## src/rtl/vga_pkg.sv

```systemverilog
// Shared 640x480 timing constants, pixel packing factor and scanout FSM state type
// for the VRAM scanout arbiter and its pixel unpacker.
package vga_pkg;

  localparam int H_TOTAL  = 800;
  localparam int V_TOTAL  = 525;
  localparam int H_START  = 144;
  localparam int V_START  = 35;
  localparam int H_ACTIVE = 640;
  localparam int V_ACTIVE = 480;

  // Pixels per RAM word; the fetch schedule assumes exactly one word every four pixels.
  localparam int PPW   = 4;
  localparam int SEL_W = $clog2(PPW);

  typedef enum logic {
    SYNC = 1'b0,
    RUN  = 1'b1
  } state_t;

endpackage

```

## src/rtl/pixel_unpacker.sv

```systemverilog
// Double-buffered word holder for scanout: next_word catches the RAM word, shift_word
// holds the word being displayed, and one pixel slice is registered per cycle.
module pixel_unpacker
  import vga_pkg::*;
#(
  parameter int DATA_W = 16,
  parameter int PIX_W  = 4
) (
  input  logic              vga_clock,
  input  logic              reset,
  input  logic              load_next,
  input  logic              load_shift,
  input  logic [DATA_W-1:0] rdata,
  input  logic [SEL_W-1:0]  sel,
  input  logic              blank,
  output logic [PIX_W-1:0]  pixel
);

  logic [DATA_W-1:0] next_word_q;
  logic [DATA_W-1:0] next_word_d;
  logic [DATA_W-1:0] shift_word_q;
  logic [DATA_W-1:0] shift_word_d;
  logic [PIX_W-1:0]  pixel_q;
  logic [PIX_W-1:0]  pixel_d;
  logic [PIX_W-1:0]  slice [PPW];

  // Pixel 0 sits in the least significant bits of the word.
  for (genvar gi = 0; gi < PPW; gi++) begin : g_slice
    assign slice[gi] = shift_word_q[gi*PIX_W +: PIX_W];
  end

  always_comb begin
    next_word_d  = next_word_q;
    shift_word_d = shift_word_q;
    pixel_d      = '0;
    if (load_next) begin
      next_word_d = rdata;
    end
    if (load_shift) begin
      shift_word_d = next_word_q;
    end
    if (!blank) begin
      pixel_d = slice[sel];
    end
  end

  always_ff @(posedge vga_clock) begin
    if (reset) begin
      next_word_q  <= '0;
      shift_word_q <= '0;
      pixel_q      <= '0;
    end else begin
      next_word_q  <= next_word_d;
      shift_word_q <= shift_word_d;
      pixel_q      <= pixel_d;
    end
  end

  assign pixel = pixel_q;

endmodule

```

## src/rtl/vram_scanout_arbiter.sv

```systemverilog
// Shares a single-port video RAM between slot-scheduled scanout fetches and a writer.
// Define VBLANK_WRITE_ONLY_EN to restrict writes to vertical blanking and SYNC.
module vram_scanout_arbiter #(
  parameter int ADDR_W   = 17,
  parameter int DATA_W   = 16,
  parameter int PIX_W    = 4,
  parameter int H_START  = 144,
  parameter int V_START  = 35,
  parameter int H_ACTIVE = 640,
  parameter int V_ACTIVE = 480
) (
  input  logic              vga_clock,
  input  logic              reset,
  input  logic [9:0]        hcount,
  input  logic [9:0]        vcount,
  input  logic              hsync_in,
  input  logic              vsync_in,
  input  logic              at_display_area_in,
  output logic [PIX_W-1:0]  pixel,
  output logic              hsync_out,
  output logic              vsync_out,
  output logic              at_display_area_out,
  output logic [ADDR_W-1:0] mem_addr,
  output logic              mem_we,
  output logic [DATA_W-1:0] mem_wdata,
  input  logic [DATA_W-1:0] mem_rdata,
  input  logic              wr_req,
  input  logic [ADDR_W-1:0] wr_addr,
  input  logic [DATA_W-1:0] wr_data,
  output logic              wr_ready,
  output logic              frame_locked
);

  import vga_pkg::*;

  // One fetch every PPW pixels, starting PPW cycles ahead of the first visible pixel.
  localparam logic [9:0] FETCH_FIRST = 10'(H_START - PPW);
  localparam logic [9:0] FETCH_LAST  = 10'(H_START + H_ACTIVE - 2*PPW);
  localparam logic [9:0] H_FIRST     = 10'(H_START);
  localparam logic [9:0] V_FIRST     = 10'(V_START);
  localparam logic [9:0] V_END       = 10'(V_START + V_ACTIVE);

  state_t            state_q;
  state_t            state_d;
  logic [ADDR_W-1:0] rd_addr_q;
  logic [ADDR_W-1:0] rd_addr_d;
  logic [ADDR_W-1:0] mem_addr_q;
  logic [ADDR_W-1:0] mem_addr_d;
  logic              mem_we_q;
  logic              mem_we_d;
  logic [DATA_W-1:0] mem_wdata_q;
  logic [DATA_W-1:0] mem_wdata_d;
  logic [2:0]        fetch_pipe_q;
  logic [2:0]        fetch_pipe_d;
  logic              hsync_q;
  logic              hsync_d;
  logic              vsync_q;
  logic              vsync_d;
  logic              disp_q;
  logic              disp_d;

  logic              frame_start;
  logic              v_active;
  logic              fetch_slot;
  logic [SEL_W-1:0]  slot_phase;
  logic [SEL_W-1:0]  pix_sel;
  logic              pix_blank;
  logic              wr_ready_c;

  assign frame_start = (hcount == '0) && (vcount == '0);
  assign v_active    = (vcount >= V_FIRST) && (vcount < V_END);
  assign slot_phase  = SEL_W'(hcount - FETCH_FIRST);
  assign fetch_slot  = (state_q == RUN) && v_active &&
                       (hcount >= FETCH_FIRST) && (hcount <= FETCH_LAST) &&
                       (slot_phase == '0);

  // No grant while reset is held, so a handshake can never be swallowed by it.
  always_comb begin
    wr_ready_c = !reset && !fetch_slot;
`ifdef VBLANK_WRITE_ONLY_EN
    if ((state_q == RUN) && v_active) begin
      wr_ready_c = 1'b0;
    end
`endif
  end

  always_comb begin
    state_d      = state_q;
    rd_addr_d    = rd_addr_q;
    mem_addr_d   = mem_addr_q;
    mem_wdata_d  = mem_wdata_q;
    mem_we_d     = 1'b0;
    fetch_pipe_d = {fetch_pipe_q[1:0], fetch_slot};
    hsync_d      = hsync_in;
    vsync_d      = vsync_in;
    disp_d       = at_display_area_in;

    if ((state_q == SYNC) && frame_start) begin
      state_d = RUN;
    end

    if (frame_start) begin
      rd_addr_d = '0;
    end else if (fetch_slot) begin
      rd_addr_d = rd_addr_q + ADDR_W'(1);
    end

    // Display owns the port in its slot; the writer takes any other cycle it asks for.
    if (fetch_slot) begin
      mem_addr_d = rd_addr_q;
    end else if (wr_req && wr_ready_c) begin
      mem_addr_d  = wr_addr;
      mem_wdata_d = wr_data;
      mem_we_d    = 1'b1;
    end
  end

  always_ff @(posedge vga_clock) begin
    if (reset) begin
      state_q      <= SYNC;
      rd_addr_q    <= '0;
      mem_addr_q   <= '0;
      mem_we_q     <= 1'b0;
      mem_wdata_q  <= '0;
      fetch_pipe_q <= '0;
      hsync_q      <= 1'b0;
      vsync_q      <= 1'b0;
      disp_q       <= 1'b0;
    end else begin
      state_q      <= state_d;
      rd_addr_q    <= rd_addr_d;
      mem_addr_q   <= mem_addr_d;
      mem_we_q     <= mem_we_d;
      mem_wdata_q  <= mem_wdata_d;
      fetch_pipe_q <= fetch_pipe_d;
      hsync_q      <= hsync_d;
      vsync_q      <= vsync_d;
      disp_q       <= disp_d;
    end
  end

  // fetch_pipe_q[1] marks the cycle RAM data is valid, [2] the cycle before display.
  assign pix_sel   = SEL_W'(hcount - H_FIRST);
  assign pix_blank = !at_display_area_in || (state_q != RUN);

  pixel_unpacker #(
    .DATA_W (DATA_W),
    .PIX_W  (PIX_W)
  ) u_unpacker (
    .vga_clock  (vga_clock),
    .reset      (reset),
    .load_next  (fetch_pipe_q[1]),
    .load_shift (fetch_pipe_q[2]),
    .rdata      (mem_rdata),
    .sel        (pix_sel),
    .blank      (pix_blank),
    .pixel      (pixel)
  );

  assign mem_addr            = mem_addr_q;
  assign mem_we              = mem_we_q;
  assign mem_wdata           = mem_wdata_q;
  assign wr_ready            = wr_ready_c;
  assign frame_locked        = (state_q == RUN);
  assign hsync_out           = hsync_q;
  assign vsync_out           = vsync_q;
  assign at_display_area_out = disp_q;

endmodule

```

## config.mk

```make
export PLATFORM = ihp-sg13g2
export DESIGN_NAME = vram_scanout_arbiter
export DESIGN_NICKNAME = d
export VERILOG_FILES = /design/src/rtl/vga_pkg.sv /design/src/rtl/pixel_unpacker.sv /design/src/rtl/vram_scanout_arbiter.sv
export SDC_FILE = /design/constraint.sdc
export NUM_CORES = 1
export LEC_CHECK = 0
export ABC_AREA = 1
export BUFFER_PORTS_ARGS = -buffer_cell sg13g2_buf_2
export CORE_ASPECT_RATIO = 1.25
export CORE_MARGIN = 20
export CORE_UTILIZATION = 30
export CTS_CLUSTER_DIAMETER = 30
export CTS_CLUSTER_SIZE = 4
export DETAILED_ROUTE_END_ITERATION = 8
export PLACE_DENSITY_LB_ADDON = 0.12
export SYNTH_ARGS = -nofsm -noshare
export SYNTH_HDL_FRONTEND = slang
export SYNTH_SLANG_ARGS = --single-unit
export TNS_END_PERCENT = 20
```

## constraint.sdc

```tcl
create_clock -name vga_clock -period 1.9 [get_ports vga_clock]
set_clock_uncertainty 0.1 [all_clocks]
set_input_delay 0.19 -clock vga_clock [delete_from_list [all_inputs] [get_ports vga_clock]]
set_output_delay 0.19 -clock vga_clock [all_outputs]
set_load 0.005 [all_outputs]
```

## ihp-sg13g2_excerpts/config.mk

```make
# Some lines of ihp-sg13g2/config.mk
# A value set with ?= is a default, which the design's own settings replace.
export DONT_USE_CELLS += \
sg13g2_lgcp_1 \
sg13g2_sighold \
sg13g2_slgcp_1 \
sg13g2_dfrbp_2
export IO_PLACER_V ?= Metal2
export IO_PLACER_H ?= Metal3
export MIN_ROUTING_LAYER    ?= Metal2
export MAX_ROUTING_LAYER    ?= Metal5
```

## ihp-sg13g2_excerpts/tech.lef

```lef
# Some lines of ihp-sg13g2/lef/sg13g2_tech.lef
LAYER Metal1
  TYPE ROUTING ;
  DIRECTION HORIZONTAL ;
  PITCH 0.42 ;
  WIDTH 0.16 ;
END Metal1
LAYER Metal2
  TYPE ROUTING ;
  DIRECTION VERTICAL ;
  PITCH 0.48 ;
  WIDTH 0.20 ;
END Metal2
LAYER Metal3
  TYPE ROUTING ;
  DIRECTION HORIZONTAL ;
  PITCH 0.42 ;
  WIDTH 0.20 ;
END Metal3
LAYER Metal4
  TYPE ROUTING ;
  DIRECTION VERTICAL ;
  PITCH 0.48 ;
  WIDTH 0.20 ;
END Metal4
LAYER Metal5
  TYPE ROUTING ;
  DIRECTION HORIZONTAL ;
  PITCH 0.42 ;
  WIDTH 0.20 ;
END Metal5
# Some lines of ihp-sg13g2/lef/sg13g2_stdcell.lef
SITE CoreSite
  CLASS CORE ;
  SIZE 0.48 BY 3.78 ;
END CoreSite
```

## ihp-sg13g2_excerpts/setRC.tcl

```tcl
# Some lines of ihp-sg13g2/setRC.tcl
# Resistance in kohm and capacitance in pF, per um of wire. Final timing uses extracted values instead.
set_layer_rc -layer Metal2 -resistance 2.53519E-03 -capacitance 1.69121E-04
set_layer_rc -layer Metal3 -resistance 1.54329E-03 -capacitance 1.82832E-04
set_layer_rc -layer Metal4 -resistance 6.31424E-04 -capacitance 1.66454E-04
set_layer_rc -layer Metal5 -resistance 6.84051E-04 -capacitance 8.57431E-05
set_wire_rc -signal -resistance 2.07259E-03 -capacitance 1.73072E-04
set_wire_rc -clock -resistance 2.48603E-03 -capacitance 1.44812E-04
```

## ihp-sg13g2_excerpts/cells.lib

```liberty
/* Excerpt of the cell library that the flow read, with its values unchanged. It holds, for a
   selection of cell families, the type with the most instances after synthesis of the first run.
   Some cells of the worst setup path after layout of the first run are included. Delay tables are
   given for some arcs of that path, cut to the rows and columns near its slews and loads. Where
   several tables fit an arc's edges, the slowest sets its delay; tables that set no delay on this
   path are left out. Other cells, attributes and tables are omitted. */
/* ihp-sg13g2/lib/sg13g2_stdcell_typ_1p20V_25C.lib */
library (sg13g2_stdcell_typ_1p20V_25C) {
  delay_model : table_lookup;
  capacitive_load_unit (1,pf);
  leakage_power_unit : "1pW";
  time_unit : "1ns";
  voltage_unit : "1V";
  input_threshold_pct_fall : 50;
  input_threshold_pct_rise : 50;
  nom_temperature : 25;
  nom_voltage : 1.2;
  output_threshold_pct_fall : 50;
  output_threshold_pct_rise : 50;
  slew_lower_threshold_pct_fall : 20;
  slew_lower_threshold_pct_rise : 20;
  slew_upper_threshold_pct_fall : 80;
  slew_upper_threshold_pct_rise : 80;
  operating_conditions (sg13g2_stdcell_typ_1p20V_25C) {
    process : 1;
    temperature : 25;
    voltage : 1.2;
  }
  lu_table_template (TIMING_DELAY_7x7ds1) {
    variable_1 : input_net_transition;
    variable_2 : total_output_net_capacitance;
  }
  cell (sg13g2_a21oi_1) {
    area : 9.072;
    cell_leakage_power : 114.477;
    pin (Y) {
      direction : "output";
      function : "!((A1*A2)+B1)";
      max_capacitance : 0.3;
    }
    pin (A1) {
      direction : "input";
      capacitance : 0.00301392;
    }
    pin (A2) {
      direction : "input";
      capacitance : 0.00304949;
    }
    pin (B1) {
      direction : "input";
      capacitance : 0.00287829;
    }
  }
  cell (sg13g2_a21oi_2) {
    area : 14.5152;
    pin (Y) {
      direction : "output";
      function : "!((A1*A2)+B1)";
      max_capacitance : 0.6;
      timing () {
        related_pin : "B1";
        timing_sense : negative_unate;
        timing_type : combinational;
        when : "(A1 * !A2)";
        cell_fall (TIMING_DELAY_7x7ds1) {
          index_1 ("0.0186, 0.0966");
          index_2 ("0.001, 0.0468");
          values ( \
            "0.0200406, 0.0739098", \
            "0.0394624, 0.119988" \
          );
        }
      }
    }
    pin (A1) {
      direction : "input";
      capacitance : 0.00581304;
    }
    pin (A2) {
      direction : "input";
      capacitance : 0.00608028;
    }
    pin (B1) {
      direction : "input";
      capacitance : 0.00564011;
    }
  }
  cell (sg13g2_dfrbpq_1) {
    area : 48.9888;
    cell_leakage_power : 510.516;
    pin (Q) {
      direction : "output";
      function : "IQ";
      max_capacitance : 0.3;
    }
    pin (CLK) {
      direction : "input";
      capacitance : 0.00276968;
    }
    pin (D) {
      direction : "input";
      capacitance : 0.00141962;
    }
    pin (RESET_B) {
      direction : "input";
      capacitance : 0.00508666;
    }
    ff (IQ,IQN) {
      clear : "RESET_B'";
      clocked_on : "CLK";
      next_state : "D";
    }
  }
  cell (sg13g2_inv_1) {
    area : 5.4432;
    cell_leakage_power : 63.0032;
    pin (Y) {
      direction : "output";
      function : "!(A)";
      max_capacitance : 0.3;
    }
    pin (A) {
      direction : "input";
      capacitance : 0.00286745;
    }
  }
  cell (sg13g2_inv_4) {
    area : 10.8864;
    pin (Y) {
      direction : "output";
      function : "!(A)";
      max_capacitance : 1.2;
      timing () {
        related_pin : "A";
        timing_sense : negative_unate;
        timing_type : combinational;
        cell_rise (TIMING_DELAY_7x7ds1) {
          index_1 ("0.0186, 0.0966");
          index_2 ("0.001, 0.0936");
          values ( \
            "0.01671, 0.0844096", \
            "0.031066, 0.126824" \
          );
        }
      }
    }
    pin (A) {
      direction : "input";
      capacitance : 0.0112211;
    }
  }
  cell (sg13g2_nand2_1) {
    area : 7.2576;
    cell_leakage_power : 81.2456;
    pin (Y) {
      direction : "output";
      function : "!(A*B)";
      max_capacitance : 0.3;
      timing () {
        related_pin : "B";
        timing_sense : negative_unate;
        timing_type : combinational;
        cell_fall (TIMING_DELAY_7x7ds1) {
          index_1 ("0.0966, 0.174");
          index_2 ("0.001, 0.0234");
          values ( \
            "0.0596944, 0.16506", \
            "0.0739712, 0.196359" \
          );
        }
      }
    }
    pin (A) {
      direction : "input";
      capacitance : 0.00288593;
    }
    pin (B) {
      direction : "input";
      capacitance : 0.00297812;
    }
  }
  cell (sg13g2_nor3_1) {
    area : 9.072;
    pin (Y) {
      direction : "output";
      function : "!(A+B+C)";
      max_capacitance : 0.3;
      timing () {
        related_pin : "C";
        timing_sense : negative_unate;
        timing_type : combinational;
        cell_rise (TIMING_DELAY_7x7ds1) {
          index_1 ("0.0186, 0.0966, 0.174");
          index_2 ("0.001, 0.0234, 0.039");
          values ( \
            "0.05497, 0.255903, 0.392517", \
            "0.079928, 0.28532, 0.42247", \
            "0.0963977, 0.315647, 0.452484" \
          );
        }
      }
    }
    pin (A) {
      direction : "input";
      capacitance : 0.00301098;
    }
    pin (B) {
      direction : "input";
      capacitance : 0.00302226;
    }
    pin (C) {
      direction : "input";
      capacitance : 0.00289876;
    }
  }
  cell (sg13g2_o21ai_1) {
    area : 9.072;
    cell_leakage_power : 126.64;
    pin (Y) {
      direction : "output";
      function : "!((A1+A2)*B1)";
      max_capacitance : 0.3;
    }
    pin (A1) {
      direction : "input";
      capacitance : 0.00337155;
    }
    pin (A2) {
      direction : "input";
      capacitance : 0.0033406;
    }
    pin (B1) {
      direction : "input";
      capacitance : 0.00320963;
    }
  }
}
```

# [After elaboration in Yosys (flattened, before gate mapping)]
# Cells that the tools add are included.
[classes] reduce_logical=21 muxes=6 bitwise_logic=3 addsub=3 order_cmp=5
[ops] operator="$mux W17" n=2
[ops] operator="$logic_not A10 Y1" n=2
[ops] operator="$add A17 B1 Y17 const B" n=1
[ops] operator="$ge A10 B6 Y1 const B" n=1
[ops] operator="$ge A10 B8 Y1 const B" n=1
[ops] operator="$le A10 B10 Y1 const B" n=1
[ops] operator="$lt A10 B10 Y1 const B" n=1
[ops] operator="$logic_and A1 B1 Y1" n=9
[ops] operator="$bmux W4 S2" n=1
[ops] operator="$mux W4" n=2
[ops] operator="$reduce_or A2 Y1" n=3
[ops] operator="$sub A2 B1 Y2 const B" n=2
[ops] operator="$ge A3 B3 Y1 const B" n=1
[ops] operator="$logic_not A1 Y1" n=3
[ops] operator="$not A2 Y3" n=1
[ops] operator="$logic_not A2 Y1" n=1
[ops] operator="$not A1 Y1" n=2
[ops] operator="$reduce_and A2 Y1" n=1
[ops] operator="$reduce_bool A2 Y1" n=1
[ops] operator="$logic_or A1 B1 Y1" n=1
[ops] operator="$mux W1" n=1
[totals] output_inout_bits=43 ff_bits=94 word_cells=50 in_bits=75

# [Longest topological paths before layout]
# Gate-level depths: netlist of the first run.
[logic_depth] word_depth=11 depth_mapped=13 ltp_nobuf=13

# [Hierarchy]
# A second synthesis of the first run with hierarchy kept.
[hier_totals] hier_cells=520 hier_area_um2=8438.8
[modules_own_cells] mod="vram_scanout_arbiter" cells_each=343 area_per_inst_um2=5252.7 n_inst=1 seq_area_each_um2=2841.4
[modules_own_cells] mod="pixel_unpacker" cells_each=177 area_per_inst_um2=3186.1 n_inst=1 seq_area_each_um2=1763.6

# [Worst setup path after synthesis of the first run]
# OpenSTA, ideal clock, no wires.
[synth_timing] path_kind="input-to-reg" start="input port vcount[7]" end="register mem_addr_q[10] (netlist: mem_addr[10])" setup_time_ns=0.126 n_path_buf=1 arrival_time_ns=1.024 cell_stages=12 required_ns=1.674 path_slack_ns=0.650 path_cell_list="nor2_2 -> nand2_2 -> nor2_2 -> nand2_1 -> nand2_1 -> nand3_1 -> nor2_2 -> a21oi_2 -> inv_4 -> buf_8 -> nand2_1 -> a21oi_1"
[synth_between] elab_chain_cells=10 word_cells_on_any_way=12 cone_classes="2 x order compare; 1 x mux; 9 x reduce/logical"
[synth_lines] item="start: declaration" line="vram_scanout_arbiter.sv:15" source="input logic [9:0] vcount,"
[synth_lines] item="$ge A10 B6 Y1 / $lt A10 B10 Y1 (equally long branches)" line="vram_scanout_arbiter.sv:71" source="assign v_active = (vcount >= V_FIRST) && (vcount < V_END);"
[synth_lines] item="$logic_and A1 B1 Y1 (*)" line="vram_scanout_arbiter.sv:71"
[synth_lines] item="$logic_and A1 B1 Y1 (*) (2 in series)" line="vram_scanout_arbiter.sv:73" source="assign fetch_slot = (state_q == RUN) && v_active &&"
[synth_lines] item="$logic_and A1 B1 Y1 (*) (2 in series)" line="vram_scanout_arbiter.sv:74" source="(hcount >= FETCH_FIRST) && (hcount <= FETCH_LAST) &&"
[synth_lines] item="$logic_not A1 Y1" line="vram_scanout_arbiter.sv:79" source="wr_ready_c = !reset && !fetch_slot;"
[synth_lines] item="$logic_and A1 B1 Y1" line="vram_scanout_arbiter.sv:79"
[synth_lines] item="$logic_and A1 B1 Y1" line="vram_scanout_arbiter.sv:111" source="end else if (wr_req && wr_ready_c) begin"
[synth_lines] item="$reduce_bool A2 Y1 (no line)"
[synth_lines] item="end signal: assignment" line="vram_scanout_arbiter.sv:132" source="mem_addr_q <= mem_addr_d;"
[synth_lines] item="end: declaration" line="vram_scanout_arbiter.sv:47" source="logic [ADDR_W-1:0] mem_addr_q;"
# Mark *: on every way between the ends. The rest lies on a longest branch, timed or not.
# A chain may end at the register's enable or synchronous reset.

# [Worst setup path in the final report of the first run]
[layout_timing] start="register state_q (netlist: frame_locked)" end="register mem_addr_q[2] (netlist: mem_addr[2])"
[layout_between] elab_chain_cells=8 word_cells_on_any_way=9 cone_classes="1 x mux; 8 x reduce/logical"
[layout_lines] item="start: declaration" line="vram_scanout_arbiter.sv:43" source="state_t state_q;"
[layout_lines] item="start signal: assignment" line="vram_scanout_arbiter.sv:130" source="state_q <= state_d;"
[layout_lines] item="$logic_and A1 B1 Y1 (*) (2 in series)" line="vram_scanout_arbiter.sv:73"
[layout_lines] item="$logic_and A1 B1 Y1 (*) (2 in series)" line="vram_scanout_arbiter.sv:74"
[layout_lines] item="$logic_not A1 Y1" line="vram_scanout_arbiter.sv:79"
[layout_lines] item="$logic_and A1 B1 Y1" line="vram_scanout_arbiter.sv:79"
[layout_lines] item="$logic_and A1 B1 Y1" line="vram_scanout_arbiter.sv:111"
[layout_lines] item="$reduce_bool A2 Y1 (no line)"
# Marked as above.

# [Cells and area after synthesis of the first run, for the excerpt's cell types]
[synth_cells_by_type] cell_type="dfrbpq_1" n=94 area_um2=4604.9
[synth_cells_by_type] cell_type="nand2_1" n=67 area_um2=486.3
[synth_cells_by_type] cell_type="o21ai_1" n=66 area_um2=598.8
[synth_cells_by_type] cell_type="inv_1" n=66 area_um2=359.3
[synth_cells_by_type] cell_type="a21oi_1" n=57 area_um2=517.1
[synth_cells_by_type] cell_type="nor3_1" n=13 area_um2=117.9
[synth_cells_by_type] cell_type="a21oi_2" n=1 area_um2=14.5
[synth_cells_by_type] cell_type="inv_4" n=1 area_um2=10.9
[synth_cells_by_type] cell_type="types not in the excerpt (18)" n=138 area_um2=1328.1
[synth_cells_by_type] cell_type="all cells" n=503 area_um2=8037.8

# [Slew, load and delay along the final worst setup path of the first run]
# Loads are pin plus wire capacitance. Wire resistance can move a delay away from a plain table lookup.
[layout_path_start] path_kind="reg-to-reg" launch_clk_at_ns=0.2995
[layout_arcs] cell_type="dfrbpq_1" arc="CLK->Q" edge_in_out="rise->rise" input_wire_delay_ns=0.0000 input_slew_ns=0.0286 fanout=3 output_load_pF=0.0143 cell_delay_ns=0.1999
[layout_arcs] cell_type="inv_1" arc="A->Y" edge_in_out="rise->fall" input_wire_delay_ns=0.0001 input_slew_ns=0.0666 fanout=2 output_load_pF=0.0085 cell_delay_ns=0.0548
[layout_arcs] cell_type="nor3_1" arc="C->Y" edge_in_out="fall->rise" input_wire_delay_ns=0.0000 input_slew_ns=0.0400 fanout=1 output_load_pF=0.0051 cell_delay_ns=0.0988
[layout_arcs] cell_type="nand2_1" arc="B->Y" edge_in_out="rise->fall" input_wire_delay_ns=0.0001 input_slew_ns=0.1027 fanout=3 output_load_pF=0.0182 cell_delay_ns=0.1425
[layout_arcs] cell_type="nor2_2" arc="A->Y" edge_in_out="fall->rise" input_wire_delay_ns=0.0003 input_slew_ns=0.1190 fanout=7 output_load_pF=0.0313 cell_delay_ns=0.1671
[layout_arcs] cell_type="buf_4" arc="A->X" edge_in_out="rise->rise" input_wire_delay_ns=0.0006 input_slew_ns=0.1550 fanout=8 output_load_pF=0.0382 cell_delay_ns=0.1662
[layout_arcs] cell_type="a21oi_2" arc="B1->Y" edge_in_out="rise->fall" input_wire_delay_ns=0.0001 input_slew_ns=0.0573 fanout=2 output_load_pF=0.0156 cell_delay_ns=0.0510
[layout_arcs] cell_type="inv_4" arc="A->Y" edge_in_out="fall->rise" input_wire_delay_ns=0.0002 input_slew_ns=0.0926 fanout=5 output_load_pF=0.0203 cell_delay_ns=0.0499
[layout_arcs] cell_type="buf_1" arc="A->X" edge_in_out="rise->rise" input_wire_delay_ns=0.0002 input_slew_ns=0.0394 fanout=8 output_load_pF=0.0426 cell_delay_ns=0.1772
[layout_arcs] cell_type="nor2_1" arc="B->Y" edge_in_out="rise->fall" input_wire_delay_ns=0.0006 input_slew_ns=0.1787 fanout=1 output_load_pF=0.0074 cell_delay_ns=0.0838
[layout_arcs] cell_type="nor3_2" arc="C->Y" edge_in_out="fall->rise" input_wire_delay_ns=0.0001 input_slew_ns=0.0575 fanout=1 output_load_pF=0.0040 cell_delay_ns=0.0716
[layout_path_end] arrival_time_ns=1.5646 required_ns=1.9640 path_slack_ns=0.3993

==> results.tsv, run 1 <==
stage	metric	value	unit
run_status	status	finished, violations left	
run_status	failing checks	fanout limit	
grt	GRT Resource Usage Total	5.856	%
clock_network	CTS Buffer Depth	2	
yosys	Ys Warns	1	
detailed_routing	Post-route DRC	0	
detailed_routing	Routed WL	17740	µm
place	placed inst area	0.009798	mm²
final_layout	most common cell after layout, fill and taps aside	buf_2	
pwr	Worst VDD drop	15.32	mV
final_layout	most frequent cells in the layout	buf_2 (119), dfrbpq_1 (94), tiehi (94)	
hold_path	HP Class	input port to register	
yosys	Post-Synthesis Cells	503	
clock_network	H-tree level count	4	
yosys	Post-Syn Area	0.008038	mm²
die	IO Pins	118	
flow_run	Max-Cap Viols	0	
setup_path	Reg2Reg Depth	10	
place	RD Place Congestion	0.5436	
clock_network	Root Driver	buf_8	
grt	initial antenna violation count	0	
detailed_routing	routed len/inst	22.69	µm
final_layout	# diodes	0	
yosys	syn_area_per_cell	15.98	µm²
sta	RSZ-0062 raised after global routing	no	
sta	setup TNS	0	ps
place	I/O Buffers	117	
sta	final worst path period share	78.98	%
die	initial cell density of the core	31.01	%
detailed_routing	Via density	4.976	
final_layout	NumNets Final	857	
grt	first-pass GRT wire length	27010	µm
grt	pin count of the biggest net entering global routing	17	
grt	remaining global-route overflow	0	
yosys	FF+latch count, synth	94	
clock_network	post-cts sizing count	0	
final_layout	Design Area, Final	0.01118	mm²
clock_network	CTS tree	built	
die	die area	0.04157	mm²
clock_network	Clk pin slew, worst setup/hold paths	30	ps
setup_path	Critical Path Source	frame_locked	
sta	Slew @ Worst Pin	299.3	ps
setup_path	worst reg2reg endpoint	mem_addr[2]	
setup_path	Worst EP arrival	1560	ps
setup_path	crit-path max FO	8	
die	Die Span Y	223.0	µm
pwr	Leak Pwr	972.7	nW
die	# Taps	0	
sta	endpoints failing setup	0	
pwr	Pwr Total	0.004894	W
place	Post-DP HPWL	14270	µm
detailed_routing	Post-DRT Antenna Nets	0	
die	CORE AREA	0.02592	mm²
final_layout	fraction of layout cells with a size suffix above 1	20.59	%
detailed_routing	total number of vias	3891	
sta	Highest Clock Rate	0.6664	GHz
final_layout	synthesis-to-finish area growth	39.07	%
yosys	part of the Yosys area used for sequential elements	57.29	%
setup_path	Crit. End Element	register	
clock_network	clock latency on the worst-skew pair	300	ps
sta	Hold Fails Final Rpt	0	
grt	vias in the first global route	4108	
sta	Slew Limit Fails	0	
sta	Period minus WS final	1501	ps
yosys	Synth Flop Type	dfrbpq_1	
pwr	P per Cell Area	437.8	mW/mm²
detailed_routing	initial drt markers	119	
setup_path	worst setup path endpoint	mem_addr[2]	
setup_path	internal reg-to-reg setup slack	400	ps
setup_path	Critical Path Source Type	register	
setup_path	reg2reg start	frame_locked	
sta	slew margin rel.	88.06	%
setup_path	CP required	1960	ps
die	Die W	186.4	µm
die	Core Rows	47	
clock_network	Sink Count	94	
final_layout	filler instances	1650	
yosys	synth unique cells	26	
sta	max-fanout violation count	1	
clock_network	CTS Buf Count	17	
setup_path	kind of critical path	register to register	
detailed_routing	number of detailed-route iterations in the first pass	4	
==> final cells by class <==
| type | count | area (µm²) | area share (%) |
|---|---|---|---|
| clock buffer | 17 | 749.3 | 6.703 |
| multi-input combinational | 315 | 2792 | 24.98 |
| inverter | 68 | 377.4 | 3.376 |
| timing repair buffer | 192 | 1961 | 17.55 |
| tie | 94 | 682.2 | 6.103 |
| clock inverter | 2 | 10.89 | 0.09739 |
| sequential | 94 | 4605 | 41.19 |
==> flip-flops by register name, indices dropped and copies added, names as in the netlist <==
| register | flops |
|---|---|
| at_display_area_out | 1 |
| hsync_out | 1 |
| mem_we | 1 |
| fetch_pipe_q | 3 |
| rd_addr_q | 17 |
| vsync_out | 1 |
| mem_wdata | 16 |
| u_unpacker.next_word_q | 16 |
| u_unpacker.shift_word_q | 16 |
| frame_locked | 1 |
| u_unpacker.pixel | 4 |
| mem_addr | 17 |
==> metrics by stage <==
step	util (%)	setup slack, ps	hold slack [ps]	cells
finish	43.12	399.3	9.626	782
global route	43.12	193.9	5.756	782
CTS	42.93	351.7	0.1322	779
detailed placement	37.79	195.2	153.6	725
global placement	37.79	245.7	148.2	725
floorplan	-	650.1	146.4	596
==> Yosys cell counts (2+ instances only) <==
| cell | count | share of area [%] |
|---|---|---|
| buf_8 | 4 | 1.2 |
| nor3_2 | 11 | 2.2 |
| nand2_1 | 67 | 6.0 |
| dfrbpq_1 | 94 | 57 |
| nor4_1 | 2 | 0.27 |
| nand3_1 | 24 | 2.7 |
| inv_1 | 66 | 4.5 |
| nor2_1 | 42 | 3.8 |
| o21ai_1 | 66 | 7.4 |
| buf_1 | 16 | 1.4 |
| nand2b_1 | 5 | 0.56 |
| nor3_1 | 13 | 1.5 |
| buf_2 | 5 | 0.56 |
| nor2_2 | 6 | 0.81 |
| a21oi_1 | 57 | 6.4 |
| nand4_1 | 2 | 0.27 |
| nand2_2 | 2 | 0.27 |
| nor2b_1 | 12 | 1.4 |
| xnor2_1 | 2 | 0.36 |
==> worst max-delay path, cell delays in order (launching register included) <==
cell	delay, ps
dfrbpq_1	200
inv_1	50
nor3_1	100
nand2_1	140
nor2_2	170
buf_4	170
a21oi_2	50
inv_4	50
buf_1	180
nor2_1	80
nor3_2	70
==> where the power goes <==
| group | switching, W | total, W | internal (W) |
|---|---|---|---|
| logic | 0.000142 | 0.000286 | 0.000144 |
| registers | 0.0000136 | 0.00275 | 0.00273 |
| clock network | 0.000598 | 0.00186 | 0.00126 |
==> worst min-delay path by stage <==
| stage | start | to | slack, ps | depth (start not counted) |
|---|---|---|---|---|
| after global placement | fetch_pipe_q[0] | fetch_pipe_q[1] | 150 | 1 |
| after global routing | wr_addr[9] | mem_addr[9] | 6 | 3 |
| after CTS | wr_addr[8] | mem_addr[8] | 0.1 | 3 |
| after detailed placement | fetch_pipe_q[0] | fetch_pipe_q[1] | 150 | 1 |
| final | wr_addr[5] | mem_addr[5] | 10 | 3 |
| after floorplan | fetch_pipe_q[0] | fetch_pipe_q[1] | 150 | 1 |
==> kinds of logic after synthesis <==
kind of cell	Yosys count	synth area share, %
AO/OA/AOI/OAI	124	14.06
AND/OR/NAND/NOR	188	20.14
other	1	0.09029
XOR/XNOR	3	0.5418
flip-flops	94	57.29
buffers and inverters	93	7.878
==> routing by layer <==
metal | up-vias | wire length [µm] | GRT usage (%)
Metal1 | 2167 | - | -
Metal2 | 1689 | 10350 | 15.63
Metal3 | 35 | 7237 | 8.565
Metal4 | 0 | 155 | 0
Metal5 | - | 0 | 0
==> timing repair <==
item	CTS	global route
endpoints found under the hold margin	36	3
hold buffers	35	3
setup buffers	0	0
endpoints found under the setup margin	0	0
(Power assumes the default switching activity.)
==> run 2: changes to the inputs <==
Clock period 1.9 ns to 1.55 ns, I/O delays scaled along.
==> run 2 against run 1 <==
  * The flow still finishes with violations (fanout limit)
  * Utilization rose by 1.0 points
  * Fmax rose by 11%
  * Sequential share of layout area fell by 0.94 points
  * Sequential power rose by 23%
  * Largest cell class unchanged
  * Worst hold slack improved by 3.6 ps
==> results.tsv, run 2 (synthesis results as in run 1) <==
stage	metric	value	unit	change
die	Die W	186.4	µm	unchanged
grt	initial antenna violation count	0		unchanged
pwr	Leak Pwr	964.6	nW	-0.83%
grt	GRT Resource Usage Total	5.853	%	about the same
clock_network	Sink Count	94		unchanged
sta	max-fanout violation count	1		unchanged
setup_path	crit-path max FO	8		unchanged
detailed_routing	uppermost layer routed	Metal4		
clock_network	CTS Buffer Depth	2		unchanged
grt	vias in the first global route	4128		+0.49%
grt	pin count of the biggest net entering global routing	17		unchanged
detailed_routing	wl on Metal2	10400	µm	+0.47%
sta	slew margin rel.	89.99	%	+1.9 points
clock_network	H-tree level count	4		unchanged
final_layout	fraction of layout cells with a size suffix above 1	22.44	%	+1.9 points
setup_path	Crit path buffers/inverters	3		-1
hold_path	HP Class	input port to register		
setup_path	reg2reg start	frame_locked		
hold_path	hold_sp	wr_addr[12]		
final_layout	Design Area, Final	0.01144	mm²	+2.3%
detailed_routing	routed len/inst	22.01	µm	-3.0%
clock_network	clock latency on the worst-skew pair	300	ps	about the same
place	RD Place Congestion	0.5417		-0.35%
sta	Period minus WS final	1352	ps	-149.0 ps
setup_path	Critical Path Source	frame_locked		
run_status	status	finished, violations left		
detailed_routing	total number of vias	3891		unchanged
clock_network	CTS Buf Count	17		unchanged
clock_network	CTS tree	built		
die	Die Span Y	223.0	µm	unchanged
detailed_routing	initial drt markers	140		+18%
sta	final worst path period share	87.20	%	+8.2 points
final_layout	most frequent cells in the layout	buf_2 (132), dfrbpq_1 (94), tiehi (94)		
flow_run	Max-Cap Viols	0		unchanged
detailed_routing	Post-DRT Antenna Nets	0		unchanged
setup_path	critical path's slowest cell	dfrbpq_1		
setup_path	crit-path cells	inv_1 > nor3_1 > nand2_1 > nor2_2 > buf_2 > buf_1 > nand2_1 > nand2_1 > nand2_1 > a21oi_1		
setup_path	CP most frequent cell	nand2_1		
die	CORE AREA	0.02592	mm²	unchanged
grt	remaining global-route overflow	0		unchanged
run_status	failing checks	fanout limit		
detailed_routing	Via density	4.852		-2.5%
place	Post-DP HPWL	14320	µm	+0.34%
grt	first-pass GRT wire length	27030	µm	about the same
sta	Slew Limit Fails	0		unchanged
die	# Taps	0		unchanged
detailed_routing	Post-route DRC	0		unchanged
sta	endpoints failing setup	0		unchanged
setup_path	kind of critical path	register to register		
clock_network	Root Driver	buf_8		
die	IO Pins	118		unchanged
setup_path	family with the most delay on the worst path	simple AND/OR/NAND/NOR gates		
detailed_routing	WL Metal4	126	µm	-19%
sta	RSZ-0062 raised after global routing	no		
pwr	Worst VDD drop	8.055	mV	-47%
setup_path	Critical Path Source Type	register		
setup_path	CP peak stage delay	200	ps	about the same
setup_path	internal reg-to-reg setup slack	200	ps	-200 ps
die	die area	0.04157	mm²	unchanged
clock_network	Clk pin slew, worst setup/hold paths	30	ps	about the same
place	I/O Buffers	117		unchanged
final_layout	synthesis-to-finish area growth	42.33	%	
final_layout	Final Core Density	44.13	%	+1.0 points
detailed_routing	number of detailed-route iterations in the first pass	4		unchanged
final_layout	NumNets Final	877		+2.3%
place	placed inst area	0.009932	mm²	+1.4%
sta	Slew @ Worst Pin	251.0	ps	-48.26 ps
final_layout	# diodes	0		unchanged
setup_path	Worst EP arrival	1420	ps	-140 ps
setup_path	Crit. End Element	register		
detailed_routing	Routed WL	17650	µm	-0.49%
final_layout	most common cell after layout, fill and taps aside	buf_2		
sta	Highest Clock Rate	0.7398	GHz	+11%
setup_path	CP required	1620	ps	-340 ps
sta	Hold Fails Final Rpt	0		unchanged
sta	setup TNS	0	ps	unchanged
die	Core Rows	47		unchanged
detailed_routing	Metal3 Wirelength	7130	µm	-1.5%
pwr	P per Cell Area	525.7	mW/mm²	+20%
die	initial cell density of the core	31.01	%	unchanged
==> run 2: changes by cell type in the layout (fill, tap and decap cells not counted), sizes merged <==
| cell | delta |
|---|---|
| buf | +14 |
| dlygate4sd3 | +6 |
==> run 2: report_power, final <==
group / switching, W / total (W) / internal (W)
Combinational: 0.000176 / 0.000367 / 0.000192
Clock: 0.000731 / 0.00228 / 0.00155
Sequential: 0.0000171 / 0.00337 / 0.00335
==> run 2: worst paths after layout <==
| kind | endpoint | cells past startpoint |
|---|---|---|
| hold reg to reg | fetch_pipe_q[1] | 1 |
| setup / recovery | mem_addr[14] | 10 |
| hold / removal | mem_addr[12] | 5 |
| setup reg to reg | mem_addr[14] | 10 |
==> run 2: stage by stage <==
step	power [W]	hold slack, ps	cells	worst slack (ps)
finish	0.006014	13.23	802	198.3
floorplan	0.003537	145.1	596	335.1
global placement	0.003695	151.5	737	36.59
CTS	0.006077	1.935	800	45.10
global route	0.006205	11.66	802	30.58
detailed placement	0.003698	159.5	737	33.72
==> run 2: final cells by class <==
| class | instances | area (µm²) |
|---|---|---|
| clock buffer | 17 | 749.3 |
| clock inverter | 2 | 10.89 |
| fill | 1618 | 14480 |
| inverter | 68 | 377.4 |
| multi-input combinational | 315 | 2807 |
| sequential | 94 | 4605 |
| tie | 94 | 682.2 |
| timing repair buffer | 212 | 2208 |
==> run 2: metal layers <==
metal / up-vias / track usage (%)
Metal3: 27 / 8.590
Metal4: 0 / 0
Metal1: 2210 / -
Metal5: - / 0
Metal2: 1654 / 15.59
==> run 2: timing repair <==
action                                  in CTS  in global routing
setup buffers                                0                  2
endpoints found under the hold margin       44                  0
hold buffers                                44                  0
endpoints found under the setup margin       0                  6
resized for setup                            0                  4
==> run 2: worst register-to-register path: stages (launching register included) <==
cell,delay [ps]
dfrbpq_1,200
inv_1,50
nor3_1,100
nand2_1,130
nor2_2,100
buf_2,130
buf_1,170
nand2_1,80
nand2_1,50
nand2_1,50
a21oi_1,70
==> run 3: changes to the inputs <==
Settings changed: CORE_MARGIN 20 to 25.
==> run 3 against run 2 <==
  * The flow still finishes with violations (fanout limit)
  * Non-clock buffer count is the same
  * Design area grew 0.17%
  * Sequential power is essentially flat
  * Via count grew 1.4%
  * First-iteration DRC count grew 22%
  * Combinational power grew 2%
==> results.tsv, run 3 (synthesis results as in run 1) <==
stage	metric	value	unit	change
run_status	status	finished, violations left		
run_status	failing checks	fanout limit		
pwr	Sw Ratio	15.54	%	+0.19 points
pwr	Reg power frac	55.8	%	-0.2 points
setup_path	Crit. End Element	register		
sta	Slew @ Worst Pin	277.4	ps	+26.39 ps
clock_network	H-tree level count	4		unchanged
die	# Taps	0		unchanged
die	initial cell density of the core	30.36	%	-0.65 points
setup_path	critical path's slowest cell	dfrbpq_1		
final_layout	# diodes	0		unchanged
detailed_routing	total number of vias	3946		+1.4%
hold_path	Hold EP	mem_addr[12]		
final_layout	NumNets Final	877		unchanged
clock_network	CTS tree	built		
flow_run	Max-Cap Viols	0		unchanged
final_layout	fraction of layout cells with a size suffix above 1	21.82	%	-0.62 points
sta	slew margin rel.	88.94	%	-1.1 points
setup_path	crit-path max FO	6		-2
grt	Metal4 Use GR	0	%	unchanged
detailed_routing	Post-DRT Antenna Nets	0		unchanged
pwr	P per Cell Area	526.4	mW/mm²	+0.12%
sta	Hold Fails Final Rpt	0		unchanged
grt	grt peak-use layer	Metal2		
setup_path	Reg2Reg Depth	9		-1
sta	Slew Limit Fails	0		unchanged
setup_path	family with the most delay on the worst path	simple AND/OR/NAND/NOR gates		
setup_path	Critical Path Source	frame_locked		
sta	endpoints failing setup	0		unchanged
sta	Period minus WS final	1349	ps	-2.382 ps
hold_path	hold path cells	5		unchanged
setup_path	CP peak stage delay	200	ps	about the same
pwr	clock share of power	38.0	%	about the same
grt	remaining global-route overflow	0		unchanged
final_layout	most frequent cells in the layout	buf_2 (127), dfrbpq_1 (94), tiehi (94)		
die	IO Pins	118		unchanged
clock_network	clock latency on the worst-skew pair	300	ps	about the same
pwr	Worst VDD drop	4.210	mV	-48%
pwr	Leak Pwr	998.7	nW	+3.5%
sta	setup TNS	0	ps	unchanged
detailed_routing	Routed WL	18430	µm	+4.4%
die	Die W	196.4	µm	+5.4%
pwr	Logic pwr share	6.2	%	about the same
grt	pin count of the biggest net entering global routing	17		unchanged
detailed_routing	initial drt markers	171		+22%
place	I/O Buffers	117		unchanged
clock_network	Root Driver	buf_8		
clock_network	CTS Buffer Depth	2		unchanged
grt	first-pass GRT wire length	28210	µm	+4.4%
setup_path	reg2reg start	frame_locked		
sta	Highest Clock Rate	0.7411	GHz	+0.18%
sta	max-fanout violation count	1		unchanged
setup_path	kind of critical path	register to register		
sta	RSZ-0062 raised after global routing	no		
grt	initial antenna violation count	0		unchanged
grt	GRT Resource Usage Total	5.489	%	-0.36 points
detailed_routing	number of detailed-route iterations in the first pass	4		unchanged
pwr	internal power	0.005094	W	about the same
grt	GRT Metal2 Usage	14.89	%	-0.70 points
setup_path	Crit path buffers/inverters	2		-1
die	Die Span Y	233.0	µm	+4.5%
die	die area	0.04576	mm²	+10%
setup_path	internal reg-to-reg setup slack	200	ps	about the same
die	CORE AREA	0.02648	mm²	+2.1%
hold_path	hold_sp	wr_addr[12]		
setup_path	CP required	1610	ps	about the same
clock_network	CTS Buf Count	17		unchanged
final_layout	most common cell after layout, fill and taps aside	buf_2		
pwr	Pwr Total	0.006032	W	+0.30%
detailed_routing	Via density	4.920		+1.4%
setup_path	Critical Path Source Type	register		
setup_path	Worst EP arrival	1410	ps	about the same
final_layout	synthesis-to-finish area growth	42.57	%	
place	RD Place Congestion	0.5500		+1.5%
hold_path	HP Class	input port to register		
grt	Metal3 Use GR	7.860	%	-0.73 points
sta	final worst path period share	87.05	%	-0.15 points
detailed_routing	Post-route DRC	0		unchanged
pwr	Sw Pwr	0.0009372	W	+1.5%
clock_network	Sink Count	94		unchanged
die	Core Rows	48		+2.1%
detailed_routing	routed len/inst	22.98	µm	+4.4%
setup_path	crit-path cells	inv_1 > nor3_1 > nand2_1 > nor2_2 > buf_2 > nand2_1 > nor2_1 > nor2_1 > nor3_1		
grt	vias in the first global route	4098		-0.73%
place	Post-DP HPWL	14880	µm	+3.9%
setup_path	worst reg2reg endpoint	rd_addr_q[2]		
clock_network	Clk pin slew, worst setup/hold paths	30	ps	about the same
run 3: cell count changes in the layout (fill, tap and decap cells not counted):
cell           previous run  this run
nand2_2                   4         3
buf_1                    33        36
inv_1                    68        67
nor2b_2                   3         2
buf_2                   132       127
inv_2                     1         2
dlygate4sd3_1            44        45
nand2_1                  65        66
buf_8                     2         4
buf_4                     2         1
nor2b_1                  10        11
run 3: through the flow:
step           hold WS, ps  instances  instance area [µm²]  setup slack [ps]  util (%)
3_3_place_gp         149.2        737                 9948             36.56     37.58
2_1_floorplan        145.1        596                 8713             335.1         -
4_1_cts              4.152        801                11440             13.93     43.22
5_1_grt              12.99        802                11460             17.83     43.28
3_5_place_dp         148.9        737                 9948             30.23     37.58
6_report             24.09        802                11460             200.7     43.28
run 3: repair_timing:
action,4_1_cts,5_1_grt
hold buffers,45,0
endpoints found under the hold margin,46,0
setup buffers,0,1
gates resized for setup,0,3
setup endpoints to repair,0,5
run 3: routing by layer:
layer	part of all wire, %	vias up	routed length (µm)
Metal1	-	2204	-
Metal4	1.2	0	225
Metal3	41	32	7502
Metal2	58	1710	10700
Metal5	0	-	0
run 3: worst max path at each step:
stage	endpoint	slack, ps	depth (start not counted)
2_1_floorplan	mem_addr[10]	340	12
3_3_place_gp	rd_addr_q[15]	40	10
3_5_place_dp	rd_addr_q[15]	30	10
4_1_cts	rd_addr_q[15]	10	10
5_1_grt	rd_addr_q[15]	20	10
6_report	rd_addr_q[2]	200	9
run 3: worst min-delay path, stage by stage:
cell and delay [ps]:
buf_2 60, nand2_1 40, nand2_1 50, nand2_1 40, a21oi_1 50
run 3: cell type report:
| class | instances | area, µm² |
|---|---|---|
| multi-input combinational | 315 | 2800 |
| clock inverter | 2 | 10.89 |
| sequential | 94 | 4605 |
| tie | 94 | 682.2 |
| timing repair buffer | 212 | 2234 |
| clock buffer | 17 | 749.3 |
| inverter | 68 | 379.2 |
| fill | 1650 | 15020 |
run 3: power by group through the flow:
stage / registers (W) / clock network, W / logic, W
2_1_floorplan: 0.00340 / 0 / 0.000141
3_3_place_gp: 0.00340 / 0 / 0.000303
3_5_place_dp: 0.00340 / 0 / 0.000305
4_1_cts: 0.00337 / 0.00235 / 0.000376
5_1_grt: 0.00337 / 0.00244 / 0.000417
6_report: 0.00337 / 0.00229 / 0.000374
